### config.mk
export PLATFORM = ihp-sg13g2
export DESIGN_NAME = led_pattern_sequencer
export DESIGN_NICKNAME = d
export VERILOG_FILES = /design/src/rtl/led_pattern_sequencer.sv
export SDC_FILE = /design/constraint.sdc
export NUM_CORES = 1
export LEC_CHECK = 0
export BUFFER_PORTS_ARGS = -buffer_cell sg13g2_buf_2
export CAP_MARGIN = 15
export CORE_MARGIN = 22
export CORE_UTILIZATION = 67
export DETAILED_ROUTE_END_ITERATION = 10
export PLACE_DENSITY_LB_ADDON = 0.25
export SYNTH_ARGS = -nofsm -noshare
export SYNTH_HDL_FRONTEND = slang
export SYNTH_SLANG_ARGS = --single-unit
### constraint.sdc
create_clock -name CLK_IN -period 5.51 [get_ports CLK_IN]
set_input_delay 0.2755 -clock CLK_IN [delete_from_list [all_inputs] [get_ports CLK_IN]]
set_output_delay 0.2755 -clock CLK_IN [all_outputs]
set_load 0.05 [all_outputs]
### src/rtl/led_pattern_sequencer.sv
// led_pattern_sequencer: registered multi-mode LED pattern generator for the icestick LEDs
module led_pattern_sequencer #(
   parameter int CLK_HZ    = 12000000,
   parameter int STEP_DIV  = 1200000,
   parameter int PWM_BITS  = 8,
   parameter int DUTY_STEP = 17
) (
   input  logic       CLK_IN,
   input  logic       RST_N,
   input  logic [1:0] MODE_IN,
   input  logic       PAUSE_IN,
   output logic       GLED5,
   output logic       RLED1,
   output logic       RLED2,
   output logic       RLED3,
   output logic       RLED4
);
   localparam int DW = (STEP_DIV > 2) ? $clog2(STEP_DIV) : 1;
   localparam logic [DW-1:0] DIV_LAST = DW'(STEP_DIV - 1);
   localparam logic [PWM_BITS-1:0] DUTY_MAX = '1;
   localparam logic [PWM_BITS-1:0] DUTY_INC = PWM_BITS'(DUTY_STEP);
   localparam logic [1:0] M_BINARY  = 2'd0;
   localparam logic [1:0] M_CHASE   = 2'd1;
   localparam logic [1:0] M_BOUNCE  = 2'd2;
   localparam logic [1:0] M_BREATHE = 2'd3;
   localparam logic UP   = 1'b0;
   localparam logic DOWN = 1'b1;
   if (STEP_DIV < 2 || CLK_HZ < 1 || DUTY_STEP < 1 || ((2 ** PWM_BITS) - 1) % DUTY_STEP != 0) begin : g_bad_param
      $error("led_pattern_sequencer: invalid STEP_DIV/CLK_HZ/DUTY_STEP");
   end
   logic [1:0] mode_m, mode_s, cur_mode, mode_n;
   logic pause_m, pause_s;
   logic [DW-1:0] div_cnt;
   logic step_tick;
   logic [3:0] pos, pos_n;
   logic dir, dir_n, tog, tog_n;
   logic [PWM_BITS-1:0] duty, duty_n, pwm_cnt;
   logic [3:0] red, red_n;
   logic grn, grn_n;
   assign step_tick = (div_cnt == DIV_LAST) && !pause_s;
   // Input synchronisers, step prescaler (frozen by pause) and free-running PWM counter.
   always_ff @(posedge CLK_IN) begin
      if (!RST_N) begin
         mode_m  <= '0;
         mode_s  <= '0;
         pause_m <= 1'b0;
         pause_s <= 1'b0;
         div_cnt <= '0;
         pwm_cnt <= '0;
      end else begin
         mode_m  <= MODE_IN;
         mode_s  <= mode_m;
         pause_m <= PAUSE_IN;
         pause_s <= pause_m;
         if (!pause_s) div_cnt <= (div_cnt == DIV_LAST) ? '0 : div_cnt + DW'(1);
         pwm_cnt <= pwm_cnt + PWM_BITS'(1);
      end
   end
   // Pattern next-state: a mode change on a tick restarts the new mode instead of stepping the old one.
   always_comb begin
      mode_n = cur_mode;
      pos_n  = pos;
      dir_n  = dir;
      duty_n = duty;
      tog_n  = tog;
      if (step_tick && mode_s != cur_mode) begin
         mode_n = mode_s;
         pos_n  = '0;
         dir_n  = UP;
         duty_n = '0;
         tog_n  = 1'b0;
      end else if (step_tick) begin
         case (cur_mode)
            M_BINARY: begin
               pos_n = pos + 4'd1;
               tog_n = (pos == 4'd15) ? ~tog : tog;
            end
            M_CHASE: pos_n = (pos == 4'd3) ? 4'd0 : pos + 4'd1;
            M_BOUNCE: begin
               dir_n = (dir == UP) ? ((pos == 4'd3) ? DOWN : UP) : ((pos == 4'd0) ? UP : DOWN);
               pos_n = (dir_n == UP) ? pos + 4'd1 : pos - 4'd1;
            end
            default: begin
               dir_n  = (dir == UP) ? ((duty == DUTY_MAX) ? DOWN : UP) : ((duty == '0) ? UP : DOWN);
               duty_n = (dir_n == UP) ? duty + DUTY_INC : duty - DUTY_INC;
            end
         endcase
      end
   end
   assign red_n = (mode_n == M_BREATHE) ? {4{pwm_cnt < duty_n}} :
                  (mode_n == M_BINARY)  ? pos_n : 4'b0001 << pos_n[1:0];
   assign grn_n = (mode_n == M_BINARY) ? tog_n :
                  (mode_n == M_CHASE)  ? (pos_n == 4'd3) :
                  (mode_n == M_BOUNCE) ? (pos_n == 4'd0 || pos_n == 4'd3) : 1'b1;
   // Pattern state and registered LED drivers, both loaded from next-state so LEDs follow a tick by one cycle.
   always_ff @(posedge CLK_IN) begin
      if (!RST_N) begin
         cur_mode <= M_BINARY;
         pos      <= '0;
         dir      <= UP;
         duty     <= '0;
         tog      <= 1'b0;
         red      <= '0;
         grn      <= 1'b0;
      end else begin
         cur_mode <= mode_n;
         pos      <= pos_n;
         dir      <= dir_n;
         duty     <= duty_n;
         tog      <= tog_n;
         red      <= red_n;
         grn      <= grn_n;
      end
   end
   assign GLED5 = grn;
   assign RLED1 = red[0];
   assign RLED2 = red[1];
   assign RLED3 = red[2];
   assign RLED4 = red[3];
endmodule

* After elaboration in Yosys (flattened, before gate mapping)
Index checks and enable logic that the tools add are counted.
** Operators by class
- Eq/ne operators :: 11
- Mux-type cells :: 27
- Magnitude comparators :: 1
- Shift operators :: 1
- Bitwise operators :: 3
- Add/subtract/negate cells :: 6
- Reductions and logical operators :: 13
** Operators with widths (number)
- $mux 8 :: 4
- $mux 4 :: 6
- $add 21x1->21 const B :: 1
- $eq 21x21->1 const B :: 1
- $mux 21 :: 1
- $mux 1 :: 13
- $pmux 4 s3 :: 1
- $add 8x1->8 const B :: 1
- $add 8x5->8 const B :: 1
- $eq 4x2->1 const B :: 2
- $eq 8x8->1 const B :: 1
- $logic_not 4->1 :: 2
- $logic_not 8->1 :: 1
- $lt 8x8->1 :: 1
- $sub 8x5->8 const B :: 1
- $eq 2x2->1 const B :: 3
- $add 4x1->4 const B :: 1
- $eq 2x1->1 const B :: 2
- $eq 4x4->1 const B :: 1
- $logic_not 2->1 :: 2
- $reduce_or 2->1 :: 2
- $shl 1x2->4 const A :: 1
- $sub 4x1->4 const B :: 1
- $not 1->1 :: 3
- 8 further kinds :: 9
** Word-level totals
- Flip-flop bits (word level) :: 56

* Logic depth before layout (Yosys ltp)
Gate-level depths: netlist of run 1.
- Word-level depth :: 12
- Mapped depth :: 15
- Gate-level depth less buffers :: 11

* Least setup slack after synthesis of run 1
OpenSTA, ideal clock, no wires.
- Path kind :: reg2reg
- From :: register div_cnt[0]
- To :: register red[0]
- Stages on the path, launching flop included :: 14
- Required time :: 5.372 ns
- Library setup time :: 0.138 ns
- Clock period less this slack :: 2.084 ns
- Slack :: 3.426 ns
- Arrival time :: 1.946 ns
- Cells stage by stage :: dfrbpq_1 > nor2b_2 > buf_8 > and4_1 > buf_8 > nand4_1 > or4_1 > a21oi_2 > a22oi_1 > a221oi_1 > nor4_1 > nor4_2 > nand4_1 > a221oi_1
** Between the ends
- Cells in the longest elaborated chain, start to end :: 7
** Ends and longest elaborated chain
- start: declaration :: RTL line 33 : logic [DW-1:0] div_cnt;
- start signal: assignment :: RTL line 55 : if (!pause_s) div_cnt <= (div_cnt == DIV_LAST) ? '0 : div_cnt + DW'(1);
- $eq 21x21->1 (*) :: RTL line 40 : assign step_tick = (div_cnt == DIV_LAST) && !pause_s;
- $logic_and 1x1->1 (*) :: RTL line 40
- parallel branches: the longest is 4 deep, another holds $lt 8x8->1
- $mux 4 (*) :: RTL line 90 : assign red_n = (mode_n == M_BREATHE) ? {4{pwm_cnt < duty_n}} :
- end signal: assignment :: RTL line 111 : red <= red_n;
- end: declaration :: RTL line 38 : logic [3:0] red, red_n;
Every way passes the cells marked *.
A chain may end at the register's enable or synchronous reset.

* Final worst setup path of run 1
- From :: register div_cnt[0]
- To :: register red[1]
Same word-level chain as after synthesis.

==> results of run 1 <==
-- logic make-up after synthesis --
family / share of synthesized area, %
buffers and inverters: 7.33
AND/OR/NAND/NOR: 31.1
XOR/XNOR: 7.55
other: 0.111
flip-flops: 42.0
AO/OA/AOI/OAI: 10.6
multiplexers: 1.39
-- critical path: stages (launching register included) --
cell and delay [ns]:
dfrbpq_1 0.19, nor2b_2 0.19, and4_1 0.27, nand4_1 0.24, or4_1 0.28, a21oi_2 0.09
a22oi_1 0.08, a221oi_1 0.28, nor4_1 0.13, nor4_2 0.18, nand4_1 0.19, a221oi_1 0.17
-- flip-flops by register name (all words and copies together), names as in the netlist --
signal	count
div_cnt	21
duty	8
pwm_cnt	8
pos	4
red	4
cur_mode	2
mode_m	2
mode_s	2
GLED5	1
dir	1
pause_m	1
pause_s	1
tog	1
-- per-layer routing --
layer	vias to the layer above	track usage (%)	share of wire, %
Metal2	1415	19.5	51
Metal1	1582	-	-
Metal5	-	0	0.18
Metal3	110	11.8	44
Metal4	5	0.0937	4.8
-- worst min path at each step --
stage	startpoint	to	slack, ns
after CTS	MODE_IN[1]	mode_m[1]	0.18
after global placement	mode_m[0]	mode_s[0]	0.25
after global routing	MODE_IN[1]	mode_m[1]	0.16
final	MODE_IN[1]	mode_m[1]	0.19
after detailed placement	mode_m[0]	mode_s[0]	0.25
after floorplan	mode_m[0]	mode_s[0]	0.25
-- cell usage after synthesis, types with 2 or more instances --
cell type,count
mux2_1,5
a221oi_1,4
nor4_2,2
nand3_1,19
nand4_1,11
and3_1,4
xnor2_1,18
nor2b_1,10
or2_1,2
a21oi_1,27
and2_1,13
nand3b_1,3
nor3_1,15
inv_1,15
and4_1,6
nor4_1,10
a21oi_2,2
and3_2,2
or3_1,2
o21ai_1,22
buf_8,7
nor2b_2,2
buf_4,6
nor2_2,3
nand2_2,2
nand2b_1,8
nor2_1,66
buf_1,17
a22oi_1,9
xor2_1,16
dfrbpq_1,56
or4_1,8
nand2_1,31
a21o_1,5
-- report_power, final --
part / internal [mW] / switching (mW)
Sequential: 0.554 / 0.00384
Combinational: 0.00559 / 0.0140
Clock: 0.0603 / 0.0835
-- layout make-up --
cell class | count | area, um2 | share of cell area [%]
inverter | 16 | 88.9 | 1.29
clock buffer | 9 | 131 | 1.90
multi-input combinational | 329 | 3310 | 48.2
sequential | 56 | 2740 | 39.9
timing repair buffer | 24 | 191 | 2.77
tie | 56 | 406 | 5.92
-- metrics by stage --
step	hold slack, ns	power, mW
floorplan	0.249	0.582
global placement	0.251	0.583
detailed placement	0.252	0.584
CTS	0.178	0.725
global route	0.161	0.740
finish	0.187	0.721
==> metrics.yaml, run 1 <==
grt_pass1_vias: 3034
dieArea_um2: 20400
r2r_start: "div_cnt[0]"
gp_congestion: 0.482
maxCapViolations: 0
antenna_left: 0
ys_ff_latch: 56
critical_path_peak_fanout: 7
crit_end: "red[1]"
ios: 10
fp.dieH_um: 143
antenna_cells: 0
final-setup-viol-count: 0
grt_pass1_wl_um: 17600
cts_root_buf: "buf_4"
wl_metal3_um: 4730
syn_avg_cell_area_um2: 15.1
die_w_um: 143
setup_tns_ns: 0
taps: 0
status: "finished, final reports clean"
synth-main-ff-cell: "dfrbpq_1"
cts_resized: 0
clock_latency_ns: 0.24
r2r_slack_ns: 3.08
ir_drop_uv: 1230
worst_pin_slew_ns: 0.479
fin_util_pct: 73.9
synthTopCellsByArea: "dfrbpq_1, nor2_1, xnor2_1"
area_delta_synth_final_pct: 5.05
yosysSeqAreaShare_pct: 42.0
fin_skew_ns: 0.00592
crit_type: "reg2reg"
num_vias: 3112
numCtsBuffers: 9
yosys.area.top_type_share_pct: 42.0
hold_viol: 0
timing.final.crit_share_pct: 44.1
grt_max_degree: 9
overflow: 0
yosys_warnings: 1
drive_above_1_share_pct: 6.94
slew_viol_final: 0
r2r_cells: 11
min_path_type: "in2reg"
core_um2: 9300
placed_cells: 481
vias_per_cell: 6.35
leakagePower_nw: 181
cts.reportedPaths.clkPinSlew_ns: 0.05
metal4_length_um: 517
fill_cells: 422
syn_inst: 433
drtIter0Drc: 225
drv_fanout: 0
max-slew-margin-rel_pct: 80.9
worstPathRequired_ns: 5.61
netlist_area_um2: 6540
drc_errors: 0
setup_slack_ns: 3.08
rows: 25
final_area_um2: 6870
p_per_area_nw_per_um2: 105
cp.arrival_ns: 2.53
metal2Wirelength_um: 5580
startpoint: "div_cnt[0]"
cts-hold-fix-buffers: 0
htreeDepth: 3
final_cells: 490
post-cts-setup-buffers: 0
preCtsSetupSlack_ns: 3.17
synthDistinctLibCells: 39
start_kind: "flip-flop"
yosysTopAreaCell: "dfrbpq_1"
max_freq_mhz: 411
final_common_cell: "nor2_1"
start_util_pct: 70.3
place_hpwl_um: 8340
cts_tree: "done"
layout_common_cells: "nor2_1, dfrbpq_1, tiehi"
clockBufferDepth: 2
layout_min_cycle_time_ns: 2.43
portBuffers: 9
hold_depth: 2
r2r_end: "red[1]"
drt-pass1-iter-count: 4
crit_path_end_kind: "flip-flop"
fin_nets: 497
wl_per_cell_um: 22.2
antenna_found_initial: 0
rsz0062_at_grt: "false"
numClockSinks: 56
grt_usage_pct: 7.61
dpl_cell_area_um2: 6740
wl_um: 10900
No activity file was read; power rests on OpenSTA's default activity.
==> inputs of run 2 (changes only) <==
--- a/config.mk
+++ b/config.mk
@@ -5,10 +5,11 @@
 export SDC_FILE = /design/constraint.sdc
 export NUM_CORES = 1
 export LEC_CHECK = 0
+export ABC_AREA = 1
 export BUFFER_PORTS_ARGS = -buffer_cell sg13g2_buf_2
 export CAP_MARGIN = 15
 export CORE_MARGIN = 22
-export CORE_UTILIZATION = 67
+export CORE_UTILIZATION = 62
 export DETAILED_ROUTE_END_ITERATION = 10
 export PLACE_DENSITY_LB_ADDON = 0.25
 export SYNTH_ARGS = -nofsm -noshare
==> constraint.sdc (replaced) <==
create_clock -name CLK_IN -period 2.5 [get_ports CLK_IN]
set_input_delay 0.125 -clock CLK_IN [delete_from_list [all_inputs] [get_ports CLK_IN]]
set_output_delay 0.125 -clock CLK_IN [all_outputs]
set_load 0.05 [all_outputs]
==> run 2 against run 1 <==
  * Cell count is 3.5% higher
  * First-iteration DRC count is 14% lower
  * Non-clock buffer count is 5 lower
  * Final area is 6.3% lower
  * Clock skew is 0.0014 ns higher
  * Die area is 2.3% lower
  * Area after synthesis is 11% lower
  * Register-to-register slack worse by 2.6 ns
  * Hold slack worse by 0.15 ns
==> metrics.yaml, run 2 <==
crit_path_end_kind: "flip-flop"
regMostFlops: "div_cnt"
yosysTopAreaCell: "dfrbpq_1"
final_common_cell: "nand2_1"
yosys.area.top_type_share_pct: 46.9  # +4.9 points
clock_latency_ns: 0.23  # about the same
slew_viol_final: 0  # unchanged
grt_usage_pct: 6.55  # -1.1 points
crit_type: "reg2reg"
yosys-top-cells-count: "nand2_1, nor2_1, dfrbpq_1, inv_1, nor3_1"
fin_nets: 514  # +3.4%
min_path_type: "in2reg"
setup_slack_ns: 0.520  # -2.56 ns
startpoint: "pause_s"
switching_share_pct: 13.8  # -0.24 points
gp_congestion: 0.464  # -3.8%
worstPathRequired_ns: 2.60  # -3.01 ns
place_hpwl_um: 7290  # -13%
max_freq_mhz: 505  # +23%
start_util_pct: 63.9  # -6.5 points
r2r_end: "red[1]"
layout_min_cycle_time_ns: 1.98  # -0.452 ns
taps: 0  # unchanged
min_from: "PAUSE_IN"
r2r_cells: 15  # +4
overflow: 0  # unchanged
synthDistinctLibCells: 32  # -18%
syn_avg_cell_area_um2: 13.5  # -11%
cp_slowest_cell: "dfrbpq_1"
cts_tree: "done"
preCtsSetupSlack_ns: 0.577  # -2.59 ns
numCtsBuffers: 9  # unchanged
syn_inst: 433  # unchanged
portBuffers: 9  # unchanged
drv_fanout: 0  # unchanged
rsz0062_at_grt: "false"
ios: 10  # unchanged
layout_common_cells: "nand2_1, nor2_1, dfrbpq_1, tiehi, inv_1"
netlist_area_um2: 5850  # -11%
vias_per_cell: 5.47  # -14%
htreeDepth: 3  # unchanged
min_to: "pause_m"
wl_per_cell_um: 17.7  # -20%
synth.most_common_cell: "nand2_1"
r2r_slack_ns: 0.52  # -2.56 ns
ir_drop_uv: 3110  # +150%
p_per_area_nw_per_um2: 245  # +130%
cts_root_buf: "buf_4"
synth-main-ff-cell: "dfrbpq_1"
core_um2: 9160  # -1.5%
post-cts-setup-buffers: 0  # unchanged
crit_family: "simple AND/OR/NAND/NOR gates"
setup_tns_ns: 0  # unchanged
fill_cells: 450  # +6.6%
antenna_left: 0  # unchanged
leakagePower_nw: 193  # +6.9%
grt_pass1_wl_um: 15300  # -13%
power.switching_mw: 0.218  # +120%
largest_reg_flops: 21  # unchanged
wl_um: 8970  # -17%
worst_pin_slew_ns: 0.278  # -0.202 ns
r2r_start: "pause_s"
path_buf_inv: 3  # +3
timing.final.crit_share_pct: 79.2  # +35 points
hold_slack_ns: 0.0380  # -0.149 ns
die_w_um: 141  # -1.1%
numClockSinks: 56  # unchanged
ys_ff_latch: 56  # unchanged
critical_path_peak_fanout: 7  # unchanged
grt_max_degree: 9  # unchanged
yosys_warnings: 1  # unchanged
pwr-share-seq_pct: 77.5  # +0.2 points
area_delta_synth_final_pct: 10.0
yosysSeqAreaShare_pct: 46.9  # +4.9 points
cts_resized: 0  # unchanged
hold_depth: 3  # +1
dieArea_um2: 19900  # -2.3%
cp_cell_sequence: "inv_4 > nand2_1 > nor2_1 > nand2_1 > nor3_2 > nand3_1 > buf_1 > inv_2 > nand2_1 > a21oi_1 > a21oi_1 > or2_1 > a21oi_1 > nand2_2 > a21oi_1"
drt-pass1-iter-count: 4  # unchanged
drive_above_1_share_pct: 8.48  # +1.5 points
synthTopCellsByArea: "dfrbpq_1, nand2_1, nor2_1"
cts.reportedPaths.clkPinSlew_ns: 0.05  # about the same
power_frac_comb_pct: 2.3  # -0.4 points
hold_viol: 0  # unchanged
antenna_cells: 0  # unchanged
rows: 25  # unchanged
clockBufferDepth: 2  # unchanged
cp.arrival_ns: 2.08  # -0.45 ns
crit_path_frequent_cell: "a21oi_1"
grt_pass1_vias: 2685  # -12%
power.internal_mw: 1.36  # +120%
max-slew-margin-rel_pct: 88.9  # +8.0 points
final-setup-viol-count: 0  # unchanged
status: "finished, final reports clean"
maxCapViolations: 0  # unchanged
fin_skew_ns: 0.00729  # +0.00137 ns
num_vias: 2772  # -11%
fp.dieH_um: 141  # -1.1%
final_area_um2: 6440  # -6.3%
crit_path_max_incr_delay_ns: 0.25  # -0.03 ns
drtIter0Drc: 193  # -14%
antenna_found_initial: 0  # unchanged
p_clk_share_pct: 20.2  # +0.3 points
drc_errors: 0  # unchanged
largestRegisters: "div_cnt (21), duty (8), pwm_cnt (8)"
start_kind: "flip-flop"
cts-hold-fix-buffers: 0  # unchanged
dpl_cell_area_um2: 6310  # -6.4%
-- run 2: cell types whose count changed after synthesis, moves of 9 or more --
cell and delta:
xnor2_1 -10, o21ai_1 -11, nor3_1 +16, buf_1 -12, nand2_1 +53, inv_1 +37, and2_1 -9, xor2_1 -12
nand2_2 +13, nor2_1 +10
-- run 2: tightest hold or removal path, cell delays in order --
cell and delay (ns):
buf_2 0.06, nand2_1 0.03, inv_1 0.02
-- run 2: stage by stage --
| step | instances | utilization (%) | total power [mW] |
|---|---|---|---|
| floorplan | 488 | - | 1.27 |
| global placement | 498 | 68.8 | 1.27 |
| detailed placement | 498 | 68.8 | 1.28 |
| CTS | 507 | 70.3 | 1.59 |
| global route | 507 | 70.3 | 1.62 |
| finish | 507 | 70.3 | 1.58 |
-- run 2: worst max-delay path by stage --
stage               cells past startpoint  endpoint  slack [ns]
floorplan                              21    red[0]        0.93
global placement                       14    red[1]        0.68
detailed placement                     14    red[1]        0.58
CTS                                    14    red[1]        0.56
global route                           20    red[1]        0.34
finish                                 15    red[1]        0.52
-- run 2: cells by family (layout without fill, tap and decap cells) --
group	Yosys count	after routing	share of synthesized area, %
and+or+nand+nor	255	255	35.7
buffers and inverters	65	84	7.07
DFF	56	56	46.9
xor gates and xnor gates	12	12	2.98
AOI/OAI and AO/OA	43	43	6.91
muxes	1	1	0.310
other	1	56	0.124
-- run 2: layout make-up --
class / count / area [um2] / share of cell area [%]
Sequential cell: 56 / 2740 / 42.6
Multi-Input combinational cell: 311 / 2690 / 41.7
Tie cell: 56 / 406 / 6.31
Inverter: 56 / 316 / 4.90
Timing Repair Buffer: 19 / 154 / 2.40
Clock buffer: 9 / 131 / 2.03
-- run 2: power groups by stage --
stage	registers, mW	clock network [mW]	logic [mW]
after global placement	1.24	0	0.0330
after floorplan	1.24	0	0.0256
final	1.22	0.319	0.0360
after global routing	1.22	0.357	0.0422
after detailed placement	1.24	0	0.0344
after CTS	1.22	0.328	0.0344
-- run 2: layer usage --
metal   global-route usage [%]  up-vias  wire length (um)
Metal5                       0        -                 0
Metal1                       -     1503                 -
Metal4                       0        0               261
Metal2                    18.6     1217              5340
Metal3                    8.85       52              3370
==> inputs of run 3 (changes only) <==
==> constraint.sdc (replaced) <==
create_clock -name CLK_IN -period 1.88 [get_ports CLK_IN]
set_input_delay 0.094 -clock CLK_IN [delete_from_list [all_inputs] [get_ports CLK_IN]]
set_output_delay 0.094 -clock CLK_IN [all_outputs]
set_load 0.05 [all_outputs]
==> run 3 against run 2 <==
  * Total power is 33% higher
  * Count of clock-buffer cells in the layout unchanged
  * Core utilization up 6.5 points
  * Clock skew fell by 0.00095 ns
  * First-iteration DRC count increased by 48%
  * Global-route usage increased by 0.13 points
  * Fmax increased by 6.5%
  * Setup slack worse by 0.50 ns
  * Critical path depth grew 5
  * Largest cell class is now multi-input gates
==> metrics.yaml, run 3 (synthesis gave the netlist of run 2 again) <==
final_common_cell: "nor2_1"
taps: 0  # unchanged
hold_viol: 0  # unchanged
slew_viol_final: 0  # unchanged
worst_pin_slew_ns: 0.200  # -0.0777 ns
antenna_found_initial: 0  # unchanged
drv_fanout: 0  # unchanged
grt_pass1_vias: 2708  # +0.86%
wl_um: 10600  # +18%
regMostFlops: "div_cnt"
min_to: "pause_s"
rsz0062_at_grt: "true"
core_um2: 9160  # unchanged
clockBufferDepth: 2  # unchanged
r2r_end: "red[0]"
r2r_cells: 20  # +5
crit_family: "simple AND/OR/NAND/NOR gates"
drive_above_1_share_pct: 21.4  # +13 points
cp.arrival_ns: 1.97  # -0.11 ns
r2r_slack_ns: 0.02  # -0.50 ns
fin_util_pct: 76.7  # +6.5 points
dieArea_um2: 19900  # unchanged
clock_latency_ns: 0.23  # about the same
layout_common_cells: "nor2_1, nand2_1, tiehi"
min_from: "RST_N"
leakagePower_nw: 168  # -13%
p_total_mw: 2.10  # +33%
crit_path_end_kind: "flip-flop"
cts_root_buf: "buf_4"
layout_min_cycle_time_ns: 1.86  # -0.120 ns
final-setup-viol-count: 0  # unchanged
largest_reg_flops: 21  # unchanged
hold_slack_ns: 0.0234  # -0.0146 ns
cts.reportedPaths.clkPinSlew_ns: 0.05  # about the same
status: "finished, final reports clean"
max-slew-margin-rel_pct: 92.0  # +3.1 points
gp_congestion: 0.480  # +3.5%
htreeDepth: 3  # unchanged
grt_usage_pct: 6.68  # +0.13 points
grt_max_degree: 9  # unchanged
vias_per_cell: 5.47  # about the same
worstPathRequired_ns: 1.99  # -0.61 ns
r2r_start: "duty[0]"
fp.dieH_um: 141  # unchanged
drc_errors: 0  # unchanged
p_per_area_nw_per_um2: 299  # +22%
start_util_pct: 63.9  # unchanged
cp_cell_sequence: "nand2_2 > nor2_2 > nand2_1 > nand2_1 > nand2_2 > buf_4 > nand3_1 > nand2_2 > nand4_1 > buf_1 > nand3_1 > nand2_1 > nand2_2 > nand2_2 > nand2_1 > nor2b_2 > nand2_2 > nand2_2 > nand2_2 > a21oi_2"
numCtsBuffers: 9  # unchanged
fin_nets: 558  # +8.6%
maxCapViolations: 0  # unchanged
portBuffers: 9  # unchanged
largestRegisters: "div_cnt (21), duty (8), pwm_cnt (8)"
cp_slowest_cell: "dfrbpq_2"
path_buf_inv: 2  # -1
numClockSinks: 56  # unchanged
drtIter0Drc: 286  # +48%
crit_path_frequent_cell: "nand2_2"
overflow: 0  # unchanged
antenna_left: 0  # unchanged
antenna_cells: 0  # unchanged
hold_depth: 3  # unchanged
final_cells: 551  # +8.7%
place_hpwl_um: 7150  # -1.9%
critical_path_peak_fanout: 5  # -2
area_delta_synth_final_pct: 20.1
placed_cells: 503  # +1.0%
grt_pass1_wl_um: 15300  # +0.14%
wl_per_cell_um: 19.2  # +8.3%
fill_cells: 405  # -10%
start_kind: "flip-flop"
crit_type: "reg2reg"
crit_path_max_incr_delay_ns: 0.22  # -0.03 ns
fin_skew_ns: 0.00634  # -0.000948 ns
min_path_type: "in2reg"
setup_tns_ns: 0  # unchanged
die_w_um: 141  # unchanged
ios: 10  # unchanged
drt-pass1-iter-count: 4  # unchanged
num_vias: 3013  # +8.7%
rows: 25  # unchanged
cts_tree: "done"
timing.final.crit_share_pct: 98.9  # +20 points
ir_drop_uv: 2600  # -16%
max_freq_mhz: 538  # +6.5%
run 3: cell count changes in the layout (fill, tap and decap cells not counted), moves of 20 or more:
cell,change
buf_1,+36
dfrbpq_1,-20
dfrbpq_2,+20
nand2_1,-24
nand2_2,+24
run 3: final cells by class:
cell class	count	area, um2	area share, %
Tie cell	56	406	5.78
Inverter	56	328	4.67
Multi-Input combinational cell	311	2870	40.8
Clock buffer	9	131	1.86
Timing Repair Buffer	63	515	7.33
Sequential cell	56	2780	39.5
run 3: worst max-delay path by stage:
stage | start | endpoint | slack [ns] | cells past startpoint
global placement | duty[0] | red[1] | 0.06 | 17
global route | duty[0] | red[0] | -0.12 | 21
finish | duty[0] | red[0] | 0.02 | 20
floorplan | pause_s | red[0] | 0.31 | 21
detailed placement | duty[0] | red[0] | -0.02 | 17
CTS | div_cnt[0] | red[0] | 0.01 | 14
run 3: timing repair:
item | in CTS | in global routing
hold buffers | 2 | 1
setup buffers | 3 | 33
endpoints found under the hold margin | 2 | 1
pin swaps | 0 | 27
setup endpoints to repair | 4 | 7
resized for setup | 1 | 71
gates cloned | 0 | 0
run 3: through the flow:
stage	cell area, um2	worst slack (ns)
2_1_floorplan	6250	0.307
3_3_place_gp	6350	0.0562
3_5_place_dp	6350	-0.0195
4_1_cts	6530	0.0141
5_1_grt	7030	-0.121
6_report	7030	0.0201
run 3: per-layer routing:
layer | vias to the layer above | share of wire [%] | wire length, um | track usage [%]
Metal1 | 1603 | - | - | -
Metal2 | 1308 | 58 | 6140 | 19.0
Metal3 | 102 | 35 | 3720 | 9.01
Metal4 | 0 | 6.6 | 700 | 0
Metal5 | - | 0 | 0 | 0
run 3: report_power, final:
part	switching [mW]	internal [mW]
Sequential	0.00655	1.62
Clock	0.241	0.177
Combinational	0.0389	0.0167
run 3: worst min-delay path, cell delays in order:
cell and delay [ns]:
buf_2 0.07, nand2_1 0.04, inv_1 0.03
